**src/rtl/idli_sqi_ctrl_m.sv**
```systemverilog
// idli_sqi_ctrl_m: quad-SPI SRAM controller streaming sequential 16b words.
module idli_sqi_ctrl_m #(
  parameter logic [7:0] RD_CMD        = 8'h03,
  parameter logic [7:0] WR_CMD        = 8'h02,
  parameter int         ADDR_NIBBLES  = 6,
  parameter int         DUMMY_NIBBLES = 2
) (
  input  logic        i_sqi_gck,
  input  logic        i_sqi_rst,
  input  logic        i_sqi_req,
  input  logic        i_sqi_wr,
  input  logic [15:0] i_sqi_addr,
  output logic        o_sqi_ack,
  input  logic [15:0] i_sqi_wdata,
  output logic        o_sqi_wdata_rdy,
  output logic [15:0] o_sqi_rdata,
  output logic        o_sqi_rdata_vld,
  output logic [1:0]  o_sqi_ctr,
  output logic        o_sqi_cs_n,
  output logic        o_sqi_sck_en,
  output logic [3:0]  o_sqi_sio,
  output logic        o_sqi_sio_oe,
  input  logic [3:0]  i_sqi_sio
);
  localparam int AW = 4 * ADDR_NIBBLES;
  typedef enum logic [2:0] {IDLE, CMD, ADDR, DUMMY, DATA} state_t;
  state_t      state_q, state_d;
  logic [2:0]  ph_q, ph_d;
  logic        wr_q, wr_d;
  logic [15:0] addr_q, addr_d, wdata_q, wdata_d, rdata_q, rdata_d;
  logic [7:0]  cmd;
  logic [AW-1:0] baddr;
  logic [1:0]  ctr;
  assign cmd   = wr_q ? WR_CMD : RD_CMD;
  assign baddr = AW'({addr_q, 1'b0});
  assign ctr   = ph_q[1:0];
  always_comb begin
    state_d         = state_q;
    ph_d            = ph_q + 3'd1;
    wr_d            = wr_q;
    addr_d          = addr_q;
    wdata_d         = wdata_q;
    rdata_d         = rdata_q;
    o_sqi_ack       = 1'b0;
    o_sqi_wdata_rdy = 1'b0;
    o_sqi_rdata     = rdata_q;
    o_sqi_rdata_vld = 1'b0;
    o_sqi_ctr       = 2'd0;
    o_sqi_cs_n      = 1'b0;
    o_sqi_sck_en    = 1'b1;
    o_sqi_sio       = 4'h0;
    o_sqi_sio_oe    = 1'b0;
    case (state_q)
      IDLE: begin
        o_sqi_cs_n   = 1'b1;
        o_sqi_sck_en = 1'b0;
        o_sqi_ack    = i_sqi_req;
        ph_d         = 3'd0;
        state_d      = i_sqi_req ? CMD : IDLE;
        wr_d         = i_sqi_req ? i_sqi_wr : wr_q;
        addr_d       = i_sqi_req ? i_sqi_addr : addr_q;
      end
      CMD: begin
        o_sqi_sio_oe = 1'b1;
        o_sqi_sio    = ph_q[0] ? cmd[3:0] : cmd[7:4];
        ph_d         = ph_q[0] ? 3'd0 : 3'd1;
        state_d      = ph_q[0] ? ADDR : CMD;
      end
      ADDR: begin
        o_sqi_sio_oe = 1'b1;
        o_sqi_sio    = 4'(baddr >> (4 * (ADDR_NIBBLES - 1 - int'(ph_q))));
        if (ph_q == 3'(ADDR_NIBBLES - 1)) begin
          ph_d            = 3'd0;
          state_d         = wr_q ? DATA : DUMMY;
          o_sqi_wdata_rdy = wr_q;
        end
      end
      DUMMY: begin
        if (ph_q == 3'(DUMMY_NIBBLES - 1)) begin
          ph_d    = 3'd0;
          state_d = DATA;
        end
      end
      DATA: begin
        o_sqi_ctr    = ctr;
        o_sqi_sio_oe = wr_q;
        o_sqi_sio    = wr_q ? wdata_q[{ctr, 2'b00} +: 4] : 4'h0;
        ph_d         = {1'b0, ctr + 2'd1};
        if (!wr_q) rdata_d[{ctr, 2'b00} +: 4] = i_sqi_sio;
        // Last nibble of a word: the top nibble bypasses the flops so the word is complete now.
        if (&ctr) begin
          o_sqi_rdata_vld = !wr_q;
          o_sqi_rdata     = wr_q ? rdata_q : {i_sqi_sio, rdata_q[11:0]};
          o_sqi_wdata_rdy = wr_q & i_sqi_req;
          state_d         = i_sqi_req ? DATA : IDLE;
        end
      end
      default: state_d = IDLE;
    endcase
    if (o_sqi_wdata_rdy) wdata_d = i_sqi_wdata;
  end
  always_ff @(posedge i_sqi_gck or posedge i_sqi_rst) begin
    if (i_sqi_rst) begin
      state_q <= IDLE;
      ph_q    <= 3'd0;
      wr_q    <= 1'b0;
      addr_q  <= 16'h0;
      wdata_q <= 16'h0;
      rdata_q <= 16'h0;
    end else begin
      state_q <= state_d;
      ph_q    <= ph_d;
      wr_q    <= wr_d;
      addr_q  <= addr_d;
      wdata_q <= wdata_d;
      rdata_q <= rdata_d;
    end
  end
endmodule

```
**config.mk**
```make
export PLATFORM = ihp-sg13g2
export DESIGN_NAME = idli_sqi_ctrl_m
export DESIGN_NICKNAME = d
export VERILOG_FILES = /design/src/rtl/idli_sqi_ctrl_m.sv
export SDC_FILE = /design/constraint.sdc
export NUM_CORES = 1
export LEC_CHECK = 0
export BUFFER_PORTS_ARGS = -buffer_cell sg13g2_buf_4
export CORE_ASPECT_RATIO = 2
export CORE_UTILIZATION = 54
export CTS_CLUSTER_DIAMETER = 150
export DETAILED_ROUTE_END_ITERATION = 7
export PLACE_DENSITY = 0.81
export SLEW_MARGIN = 20
export SYNTH_ARGS = -nofsm -noshare
export SYNTH_HDL_FRONTEND = slang
export SYNTH_SLANG_ARGS = --single-unit
```
**constraint.sdc**
```tcl
create_clock -name i_sqi_gck -period 1.62 [get_ports i_sqi_gck]
set_input_delay 0.243 -clock i_sqi_gck [delete_from_list [all_inputs] [get_ports i_sqi_gck]]
set_output_delay 0.243 -clock i_sqi_gck [all_outputs]
set_load 0.05 [all_outputs]
```
## Word level (Yosys, flattened, before mapping)

Index checks and enable logic that the tools add are counted.

- Output and inout bits: 28
- Input port bits: 40
- Word-level logic and storage cells: 62
- Flip-flop bits (word level): 55

- Bitwise logic cells: 2
- Eq/ne operators: 9
- Shifts and indexed selects: 4
- Multiplexer cells: 30
- Add/sub/neg operators: 4
- Reductions and logical operators: 7

Operators with widths:

| kind | number |
|---|---|
| 16-bit 2-to-1 mux | 3 |
| 17-bit by 32-bit right shift with 4-bit output | 1 |
| 3-bit one-hot mux with 5 select lines | 2 |
| 3-bit 2-to-1 mux | 7 |
| 16-bit bitwise mux | 1 |
| 4-bit by 6-bit variable shift with 16-bit output, first input constant | 1 |
| 16-bit by 5-bit indexed part select with 4-bit output | 1 |
| 4-bit by 6-bit indexed part select with 16-bit output | 1 |
| 4-bit one-hot mux with 3 select lines | 1 |
| 1-bit 2-to-1 mux | 10 |
| 3-bit by 1-bit == test with 1-bit output, second input constant | 2 |
| 3-bit by 2-bit == test with 1-bit output, second input constant | 2 |
| 3-bit == test, second input constant | 2 |
| 2-bit 2-to-1 mux | 3 |
| 2-bit != test, second input constant | 3 |
| 4-bit negation with 6-bit output | 1 |
| 2-bit AND reduction | 3 |
| 4-bit 2-to-1 mux | 1 |
| 1-bit one-hot mux with 2 select lines | 2 |
| 3-bit by 3-bit subtractor with 4-bit output, first input constant | 1 |
| 3-bit by 1-bit adder with 3-bit output, second input constant | 1 |
| 3-bit logical NOT | 1 |
| 3-bit AND reduction | 1 |
| 2-bit by 1-bit adder with 2-bit output, second input constant | 1 |
| 4 further kinds | 4 |

## Logic depth before layout (Yosys ltp)

Gate-level depths: netlist of the first run.

- Depth after elaboration: 3
- Depth in mapped cells: 8
- Gate-level depth less buffers: 5

## Least setup slack after synthesis of the first run

OpenSTA, ideal clock, no wires.

- Path type: reg-to-output
- Start point: register state_q[1]
- End point: output o_sqi_sck_en
- Required time: 1377 ps
- Slack: 38 ps
- Arrival time: 1339 ps
- Buffers on the path: 1
- Stages on the path, launching flop included: 4
- Cell sequence: dfrbpq_1 buf_1 nor3_1 inv_1

- Longest elaborated chain between the ends: 2

RTL lines:

| element | line | source |
|---|---|---|
| from (decl) | 27 | `state_t state_q, state_d;` |
| from (signal assigned) | 111 | `state_q <= state_d;` |
| 3-bit logical NOT | 53 | `case (state_q)` |
| 1-bit 2-to-1 mux | 53 |  |
| to (decl) | 20 | `output logic o_sqi_sck_en,` |

Every way passes these cells.

## Worst setup path in the final report of the first run

- Start point: register ph_q[0]
- End point: output o_sqi_sio[0]

- Longest elaborated chain between the ends: 3
- Elaborated cells between the ends (all ways): 6
- Those cells by class: 1 x add/sub; 2 x shift; 3 x mux

RTL lines:

| element | line | source |
|---|---|---|
| from (decl) | 28 | `logic [2:0] ph_q, ph_d;` |
| from (signal assigned) | 112 | `ph_q <= ph_d;` |
| 3-bit by 3-bit subtractor with 4-bit output / 16-bit by 5-bit indexed part select with 4-bit output (equally long branches) | 71, 87 |  |
| 17-bit by 32-bit right shift with 4-bit output / 4-bit 2-to-1 mux (equally long branches) | 71, 87 |  |
| 4-bit one-hot mux with 3 select lines (*) | 53 |  |
| to (decl) | 21 | `output logic [3:0] o_sqi_sio,` |

Mark *: on every way between the ends. The rest lies on a longest branch, timed or not.

==> key figures, run 1 <==
Placed design
  – DPL Wire Length: about 7200 um
  – RD Place Congestion: roughly 0.49
  – Port Buf Inserts: 67

Synth
  – Most common cell in the netlist: mux2_1
  – Sequential area share after synthesis: 0.547
  – Cells after synthesis: about 230
  – Synth area leaders: dfrbpq_1 (55%), mux2_1 (22%), mux4_1 (3.1%)
  – Top cell type's share of synthesized area: 0.547
  – Syn nets: ~270
  – Post-synth top cells: mux2_1 (61), dfrbpq_1 (55), buf_1 (16)
  – Synth warn: 1
  – Yosys reg bits: between 50 and 60
  – Post-synthesis cell area: 4930 um^2
  – Netlist cell types: 29
  – Mapped Avg Cell Area: approximately 22 um^2
  – Main flop type after synthesis: dfrbpq_1
  – Dominant cell type by area after synthesis: dfrbpq_1

CTS
  – CTS clk-pin slew, worst paths: 0.05 ns
  – Root Driver: buf_4
  – CTS Sinks: 55
  – H-tree Lvls: 3
  – CTS Buffer Depth: 2
  – CTS tree: built
  – CTS Buf Count: 9
  – Clock Latency Late Sink: around 0.24 ns

Hold path
  – WHS Path Cells: 2
  – Hold Crit Endpoint: wdata_q[10]
  – Min-Delay Startpoint: i_sqi_wdata[10]
  – Worst Hold Class: input pin to flop

Layout
  – Area of the multi-input gates: around 1900 um^2
  – Fin nets: ~350
  – Syn-to-layout area delta: 22.5%
  – Antenna cells: 0
  – Filler Cell Count: 428
  – Share of cells above drive strength 1: 0.287
  – Fin util: 0.679
  – FF/Latch Area: 2690 um^2

Critical path
  – WP data arrival: between 1 and 1.5 ns
  – CP Capture Type: output pin
  – Worst Path Max Fanout: 5
  – R2R setup slack: 0.25 ns
  – Worst EP required: around 1.4 ns
  – Setup CP Type: flop to output pin
  – Reg-to-Reg End: wdata_q[4]
  – Worst reg2reg path depth: 6
  – Worst r2r src: state_q[1]
  – Crit path launch type: flop

Route
  – Drt pass-1 iters: 4
  – Remaining DRCs: 0
  – Initial DRC count: between 100 and 150
  – Drt wl/cell: between 20 and 30 um
  – Routed WL: a little under 9000 um
  – Antenna Nets Post-Route: 0
  – Vias after detailed routing: around 1800
  – Via density: between 6 and 7

STA
  – Period minus WS final: between 1.5 and 2 ns
  – Setup-failing EPs final: 0
  – Final Max Tran Viols: 0
  – Unrepaired setup endpoints after global routing: no
  – Setup_tns: 0 ns
  – Layout Skew: 0.00503 ns
  – Slew HR: 0.870
  – Period utilization: 0.946
  – Final hold viol count: 0
  – Max-fanout violation count: 0
  – FMAX: ~650 MHz
  – Worst slew pin tran: between 0.3 and 0.4 ns
  – Minimum hold slack: roughly 0.19 ns

Floorplan
  – Die ar.: 17400 um^2
  – Die Wd: 103 um
  – Die H: between 150 and 200 um
  – # Taps: 0
  – IO Pins: 68
  – Starting Density: 0.554
  – Num rows: 35
  – Floorplan core area: around 9000 um^2

GRT
  – Initial antenna violation count: 0
  – Overflow after GRT: 0
  – Vias in the first global route: between 1500 and 2000
  – Total track usage: 0.0724
  – First-pass GRT wire length: between 10000 and 15000 um
  – Largest net degree at the start of global routing: 9

Power
  – Worst-case vdd ir drop: ~7900 uV
  – Power Density: around 900 nW/um^2
  – Leak: ~220 nW

Outcome
  – Outcome: completed

Job
  – Max_cap viols: 0
-- flip-flops by register name (all words and copies together), names as in the netlist --
signal	count
addr_q	16
rdata_q	16
wdata_q	16
ph_q	3
state_q	3
wr_q	1
-- metal layers --
metal / vias to the layer above / global-route usage / wire [um]
Metal5: - / 0 / 0
Metal4: 0 / 0 / 278
Metal3: 34 / 0.0901 / 3170
Metal2: 809 / 0.218 / 5210
Metal1: 1005 / - / -
-- power by group --
group,switching [mW],internal [mW]
combinational,1.07,1.01
clock,0.272,0.207
sequential,0.233,2.55
total,1.57,3.76
-- final cells by class --
cell class              instances  area share
clock buffers                   9      0.0216
clock inverters                 1    0.000902
inverters                      11     0.00992
multi-input cells             135       0.321
flip-flops and latches         55       0.446
repair buffers                 96       0.200
-- worst max-delay path by stage --
stage / startpoint / endpoint / slack [ns]
2_1_floorplan: state_q[1] / o_sqi_sck_en / 0.04
3_3_place_gp: state_q[1] / wdata_q[8] / 0.29
3_5_place_dp: state_q[1] / wdata_q[0] / 0.22
4_1_cts: ph_q[0] / o_sqi_sio[1] / 0.01
5_1_grt: ph_q[0] / o_sqi_sio[0] / 0.005
6_report: ph_q[0] / o_sqi_sio[0] / 0.09
-- worst max-delay path, cell delays in order (launching register included) --
cell and delay, ns:
dfrbpq_1 0.23, buf_1 0.21, mux4_1 0.29, a22oi_1 0.11, o21ai_1 0.09, buf_4 0.12
-- cells by family after synthesis --
family	share of synthesized area
DFF	0.547
muxes	0.256
buffers and inverters	0.0619
and+or+nand+nor	0.0700
AOI/OAI and AO/OA	0.0625
xor gates and xnor gates	0.00295
-- cells in the final DEF (no fill, tap or decap) --
| cell type | count |
|---|---|
| dfrbpq_1 | 55 |
| buf_8 | 1 |
| nor2b_1 | 3 |
| inv_1 | 12 |
| nand3_1 | 1 |
| nand3b_1 | 1 |
| nor3_1 | 3 |
| buf_2 | 4 |
| and3_1 | 1 |
| nand4_1 | 1 |
| buf_1 | 24 |
| a221oi_1 | 2 |
| a22oi_1 | 10 |
| nand2_2 | 1 |
| a21o_1 | 2 |
| or2_2 | 1 |
| a21oi_1 | 5 |
| mux2_1 | 61 |
| nor2b_2 | 3 |
| nor2_1 | 5 |
| or2_1 | 2 |
| mux4_1 | 4 |
| and2_1 | 6 |
| nor2_2 | 2 |
| nand2b_1 | 1 |
| buf_4 | 76 |
| xnor2_1 | 1 |
| nand2_1 | 8 |
| o21ai_1 | 11 |
-- metrics by stage --
stage,instance area [um^2],worst slack (ns),std cells,power [mW]
detailed placement,5870,0.219,295,4.88
global placement,5870,0.292,295,4.84
finish,6040,0.0874,307,5.33
floorplan,4930,0.0379,225,4.27
CTS,6010,0.0120,305,5.36
global route,6040,0.00468,307,5.57
-- timing repair --
item,4_1_cts,5_1_grt
setup endpoints to repair,0,9
setup buffers,0,2
endpoints found under the hold margin,0,0
gates resized for setup,0,6
hold buffers,0,0
(Power assumes the default switching activity.)
==> run 2: changes to the inputs <==
CELL_PAD_IN_SITES_DETAIL_PLACEMENT = 1   (was unset)
CELL_PAD_IN_SITES_GLOBAL_PLACEMENT = 1   (was unset)
CORE_UTILIZATION = 45   (was 54)
PLACE_DENSITY = unset   (was 0.81)
PLACE_DENSITY_LB_ADDON = 0.1   (was unset)
==> run 2 against run 1 <==
Non-clock buffer count down 3. Critical path type unchanged. Combinational power barely moved. Count of clock-buffer cells in the layout unchanged. Largest power group unchanged. Sequential power hardly changed. Setup slack improved by 0.034 ns. First-iteration DRC count is 3.2% lower. Critical path depth increased by 1. Design area increased by 0.60%. Via count decreased by 1.7%. Worst hold slack gained 0.061 ns. Sequential share of layout area is 0.27 points lower.
==> key figures, run 2 (synthesis results as in run 1) <==
Placed design
  – DPL Wire Length: 8000 um
  – RD Place Congestion: 0.501
  – Pre-CTS setup slack: 0.290 ns
  – Port Buf Inserts: 67

GRT
  – Total track usage: 0.0714
  – Vias in the first global route: between 2000 and 2500
  – Initial antenna violation count: 0
  – First-pass GRT wire length: ~15000 um
  – Overflow after GRT: 0
  – Largest net degree at the start of global routing: 9

Route
  – Drt wl/cell: between 30 and 40 um
  – Initial DRC count: 120
  – Drt pass-1 iters: 4
  – Antenna Nets Post-Route: 0
  – Routed WL: roughly 9700 um
  – Vias after detailed routing: roughly 1800
  – Via density: ~6
  – Remaining DRCs: 0

STA
  – Slew HR: 0.861
  – Final Max Tran Viols: 0
  – Period minus WS final: around 1.5 ns
  – Final hold viol count: 0
  – Setup_tns: 0 ns
  – Worst slew pin tran: 0.349 ns
  – Layout Skew: roughly 0.0021 ns
  – Minimum hold slack: around 0.25 ns
  – FMAX: 667 MHz
  – Setup-failing EPs final: 0
  – Period utilization: 0.925
  – Unrepaired setup endpoints after global routing: no
  – Slack of the critical path: 0.122 ns
  – Max-fanout violation count: 0

Floorplan
  – Die Wd: approximately 110 um
  – Die H: ~180 um
  – # Taps: 0
  – IO Pins: 68
  – Die ar.: 19900 um^2
  – Floorplan core area: 10500 um^2
  – Num rows: 38
  – Starting Density: 0.467

Layout
  – Fin util: 0.576
  – Syn-to-layout area delta: 23.3%
  – Antenna cells: 0
  – Filler Cell Count: 665
  – Most frequent cells in the layout: buf_4 (67), mux2_1 (61), dfrbpq_1 (55)
  – Largest regs: addr_q (16), rdata_q (16), wdata_q (16)
  – Fin nets: approximately 350
  – Share of cells above drive strength 1: 0.283
  – Commonest non-fill, non-tap cell in the layout: buf_4

Critical path
  – CP top delay family: compound AO/OA/AOI/OAI gates
  – WP data arrival: 1.26 ns
  – Crit-path cells: buf_2, mux2_1, a22oi_1, o21ai_1, a21o_1, buf_4
  – Worst reg2reg path depth: 5
  – Reg-to-Reg End: addr_q[14]
  – Buf/Inv on CP: 2
  – Setup CP Type: flop to output pin
  – R2R setup slack: roughly 0.32 ns
  – Worst Path Max Fanout: 7
  – CP Capture Type: output pin
  – Worst path max stage delay: about 0.25 ns
  – Crit path launch type: flop
  – Worst r2r src: state_q[1]
  – Crit-path slowest cell: dfrbpq_1
  – Worst EP required: 1.38 ns

Power
  – Clock power share: 0.129
  – Comb pwr share: 0.372
  – Power Density: about 900 nW/um^2
  – Total power: 5.61 mW
  – Seq pwr share: 0.499
  – Leak: about 290 nW
  – Net Switching: about 1.6 mW
  – Net Sw Frac: 0.294
  – P_int: 3.96 mW
  – Worst-case vdd ir drop: a little under 6000 uV

CTS
  – Clock Latency Late Sink: 0.18 ns
  – CTS tree: built
  – Root Driver: buf_8
  – CTS clk-pin slew, worst paths: roughly 0.030 ns
  – CTS Sinks: between 50 and 60
  – Post-CTS Resized: 0
  – CTS Buf Count: 9
  – # Post-CTS Setup Buffers: 0
  – H-tree Lvls: 3
  – Cts hold-fix bufs: 0
  – CTS Buffer Depth: 2

Hold path
  – Min-Delay Startpoint: i_sqi_wdata[9]
  – Worst Hold Class: input pin to flop
  – WHS Path Cells: 2
  – Hold Crit Endpoint: wdata_q[9]

Outcome
  – Outcome: completed

Job
  – Max_cap viols: 0
-- run 2: per-stage QoR --
step | cell area (um^2) | instances
4_1_cts | 6070 | 304
3_3_place_gp | 5860 | 294
3_5_place_dp | 5860 | 294
6_report | 6070 | 304
2_1_floorplan | 4930 | 225
5_1_grt | 6070 | 304
-- run 2: worst max path at each step --
| stage | from | slack (ns) | cells past startpoint | end |
|---|---|---|---|---|
| floorplan | state_q[1] | 0.04 | 3 | o_sqi_sck_en |
| global placement | ph_q[0] | 0.31 | 6 | o_sqi_sio[1] |
| detailed placement | state_q[1] | 0.29 | 5 | addr_q[14] |
| CTS | ph_q[0] | 0.09 | 6 | o_sqi_sio[1] |
| global route | ph_q[0] | 0.02 | 5 | o_sqi_sio[0] |
| finish | ph_q[0] | 0.12 | 6 | o_sqi_sio[1] |
-- run 2: area by class of cell --
cell class	instances	area, um^2	share of cell area
Sequential cell	55	2690	0.444
Multi-Input combinational cell	135	1930	0.317
Timing Repair Buffer	93	1170	0.193
Clock buffer	9	212	0.0350
Inverter	11	59.9	0.00986
Clock inverter	1	5.44	0.000896
-- run 2: metal layers --
| layer | share of wire | routed length, um | global-route usage |
|---|---|---|---|
| Metal3 | 0.36 | 3500 | 0.0873 |
| Metal5 | 0 | 0 | 0 |
| Metal2 | 0.61 | 5960 | 0.217 |
| Metal4 | 0.026 | 257 | 0 |
-- run 2: power by group through the flow --
stage,clock network [mW],logic (mW),registers [mW]
floorplan,0,1.57,2.70
global placement,0,2.08,2.82
detailed placement,0,2.11,2.83
CTS,0.743,2.12,2.81
global route,0.786,2.24,2.85
finish,0.724,2.09,2.80
==> run 3: changes to the inputs <==
==> constraint.sdc (replaced) <==
create_clock -name i_sqi_gck -period 1.62 [get_ports i_sqi_gck]
set_input_delay 0.162 -clock i_sqi_gck [delete_from_list [all_inputs] [get_ports i_sqi_gck]]
set_output_delay 0.162 -clock i_sqi_gck [all_outputs]
set_load 0.05 [all_outputs]
==> run 3 against run 2 <==
Die area unchanged. First-iteration DRC count is 15% lower. Critical path type unchanged. Largest power group unchanged. Largest cell class unchanged. Clock skew about the same.
==> key figures, run 3 (synthesis results as in run 1) <==
CTS
  – CTS Sinks: 55
  – Cts hold-fix bufs: 0
  – CTS Buf Count: 9
  – # Post-CTS Setup Buffers: 0
  – CTS clk-pin slew, worst paths: around 0.030 ns
  – CTS Buffer Depth: 2
  – Clock Latency Late Sink: 0.17 ns
  – CTS tree: built
  – H-tree Lvls: 3
  – Root Driver: buf_8
  – Post-CTS Resized: 0

Layout
  – Fin util: 0.576
  – Largest regs: addr_q (16), rdata_q (16), wdata_q (16)
  – Fin nets: 345
  – Commonest non-fill, non-tap cell in the layout: buf_4
  – Antenna cells: 0
  – Most frequent cells in the layout: buf_4 (68), mux2_1 (61), dfrbpq_1 (55)
  – Share of cells above drive strength 1: 0.276
  – Syn-to-layout area delta: 23.3%

GRT
  – Largest net degree at the start of global routing: 9
  – Total track usage: 0.0709
  – Overflow after GRT: 0
  – Vias in the first global route: about 2100
  – Initial antenna violation count: 0
  – First-pass GRT wire length: between 10000 and 15000 um

Critical path
  – Worst r2r src: ph_q[0]
  – Crit-path slowest cell: dfrbpq_1
  – Crit-path cells: buf_2, mux2_1, a22oi_1, o21ai_1, a21o_1, buf_4
  – Crit path launch type: flop
  – Reg-to-Reg End: state_q[0]
  – Setup CP Type: flop to output pin
  – R2R setup slack: around 0.32 ns
  – Worst path max stage delay: approximately 0.3 ns
  – WP data arrival: between 1 and 1.5 ns
  – CP Capture Type: output pin
  – Worst Path Max Fanout: 8
  – Worst setup startpoint: ph_q[0]
  – Worst reg2reg path depth: 6
  – Worst EP required: 1.46 ns

Power
  – Power Density: approximately 920 nW/um^2
  – Worst-case vdd ir drop: roughly 5400 uV
  – Leak: between 300 and 400 nW

Hold path
  – Min-Delay Startpoint: i_sqi_addr[13]
  – Hold Crit Endpoint: addr_q[13]
  – WHS Path Cells: 2
  – Worst Hold Class: input pin to flop

STA
  – Unrepaired setup endpoints after global routing: no
  – Layout Skew: about 0.0024 ns
  – Period utilization: 0.897
  – Worst slew pin tran: between 0.3 and 0.4 ns
  – Max-fanout violation count: 0
  – Period minus WS final: 1.45 ns
  – Slew HR: 0.853
  – Final Max Tran Viols: 0
  – Slack of the critical path: around 0.17 ns
  – Setup_tns: 0 ns
  – Final hold viol count: 0
  – FMAX: 688 MHz
  – Setup-failing EPs final: 0

Route
  – Drt wl/cell: 31.4 um
  – Routed wl Metal3: between 3000 and 4000 um
  – Metal2 Wirelength: about 5600 um
  – Initial DRC count: ~100
  – Remaining DRCs: 0
  – Drt pass-1 iters: 4
  – Via density: 6.24
  – Metal4 Routed Length: about 260 um
  – Routed WL: about 9600 um
  – Vias after detailed routing: ~1900
  – Antenna Nets Post-Route: 0

Placed design
  – Pre-CTS setup slack: between 0.3 and 0.4 ns
  – RD Place Congestion: 0.503
  – Port Buf Inserts: 67
  – DPL Wire Length: between 7000 and 8000 um

Floorplan
  – Die Wd: 109 um
  – Floorplan core area: between 10000 and 15000 um^2
  – IO Pins: between 60 and 70
  – Die ar.: about 20000 um^2
  – # Taps: 0
  – Num rows: 38
  – Die H: 183 um
  – Starting Density: 0.467

Job
  – Max_cap viols: 0

Outcome
  – Outcome: completed
[run 3: worst max-delay path by stage]
stage	to	slack [ns]	depth (start not counted)
finish	o_sqi_sio[1]	0.17	6
global route	o_sqi_rdata_vld	0.04	6
CTS	o_sqi_sio[1]	0.14	6
detailed placement	state_q[0]	0.33	6
global placement	state_q[0]	0.33	6
floorplan	o_sqi_sck_en	0.12	3
[run 3: layer usage]
| metal | share of wire | GRT usage | up-vias |
|---|---|---|---|
| Metal4 | 0.027 | 0.00145 | 0 |
| Metal1 | - | - | 992 |
| Metal3 | 0.39 | 0.0956 | 36 |
| Metal2 | 0.59 | 0.202 | 869 |
| Metal5 | 0 | 0 | - |
[run 3: final cells by class]
cell class                      count  area, um^2
Sequential cell                    55        2690
Fill cell                         639        4470
Multi-Input combinational cell    135        1930
Inverter                           11        59.9
Clock buffer                        9         212
Timing Repair Buffer               93        1180
Clock inverter                      1        5.44
[run 3: per-stage QoR]
stage               instances  hold WS [ns]  total power [mW]  cell area (um^2)
finish                    304         0.178              5.59              6070
global route              304         0.157              5.84              6070
CTS                       304         0.165              5.64              6070
detailed placement        294         0.312              4.91              5860
global placement          294         0.309              4.88              5860
floorplan                 225         0.291              4.27              4930
[run 3: where the power goes]
part | internal (mW) | switching [mW]
combinational | 0.995 | 1.08
sequential | 2.55 | 0.244
clock | 0.411 | 0.309
total | 3.96 | 1.63
[run 3: critical path: cells and delay by family, from the launching register on]
family	cells	cell delay (ns)
buffers and inverters	2	0.30
DFF	1	0.30
AOI/OAI and AO/OA	3	0.33
muxes	1	0.18
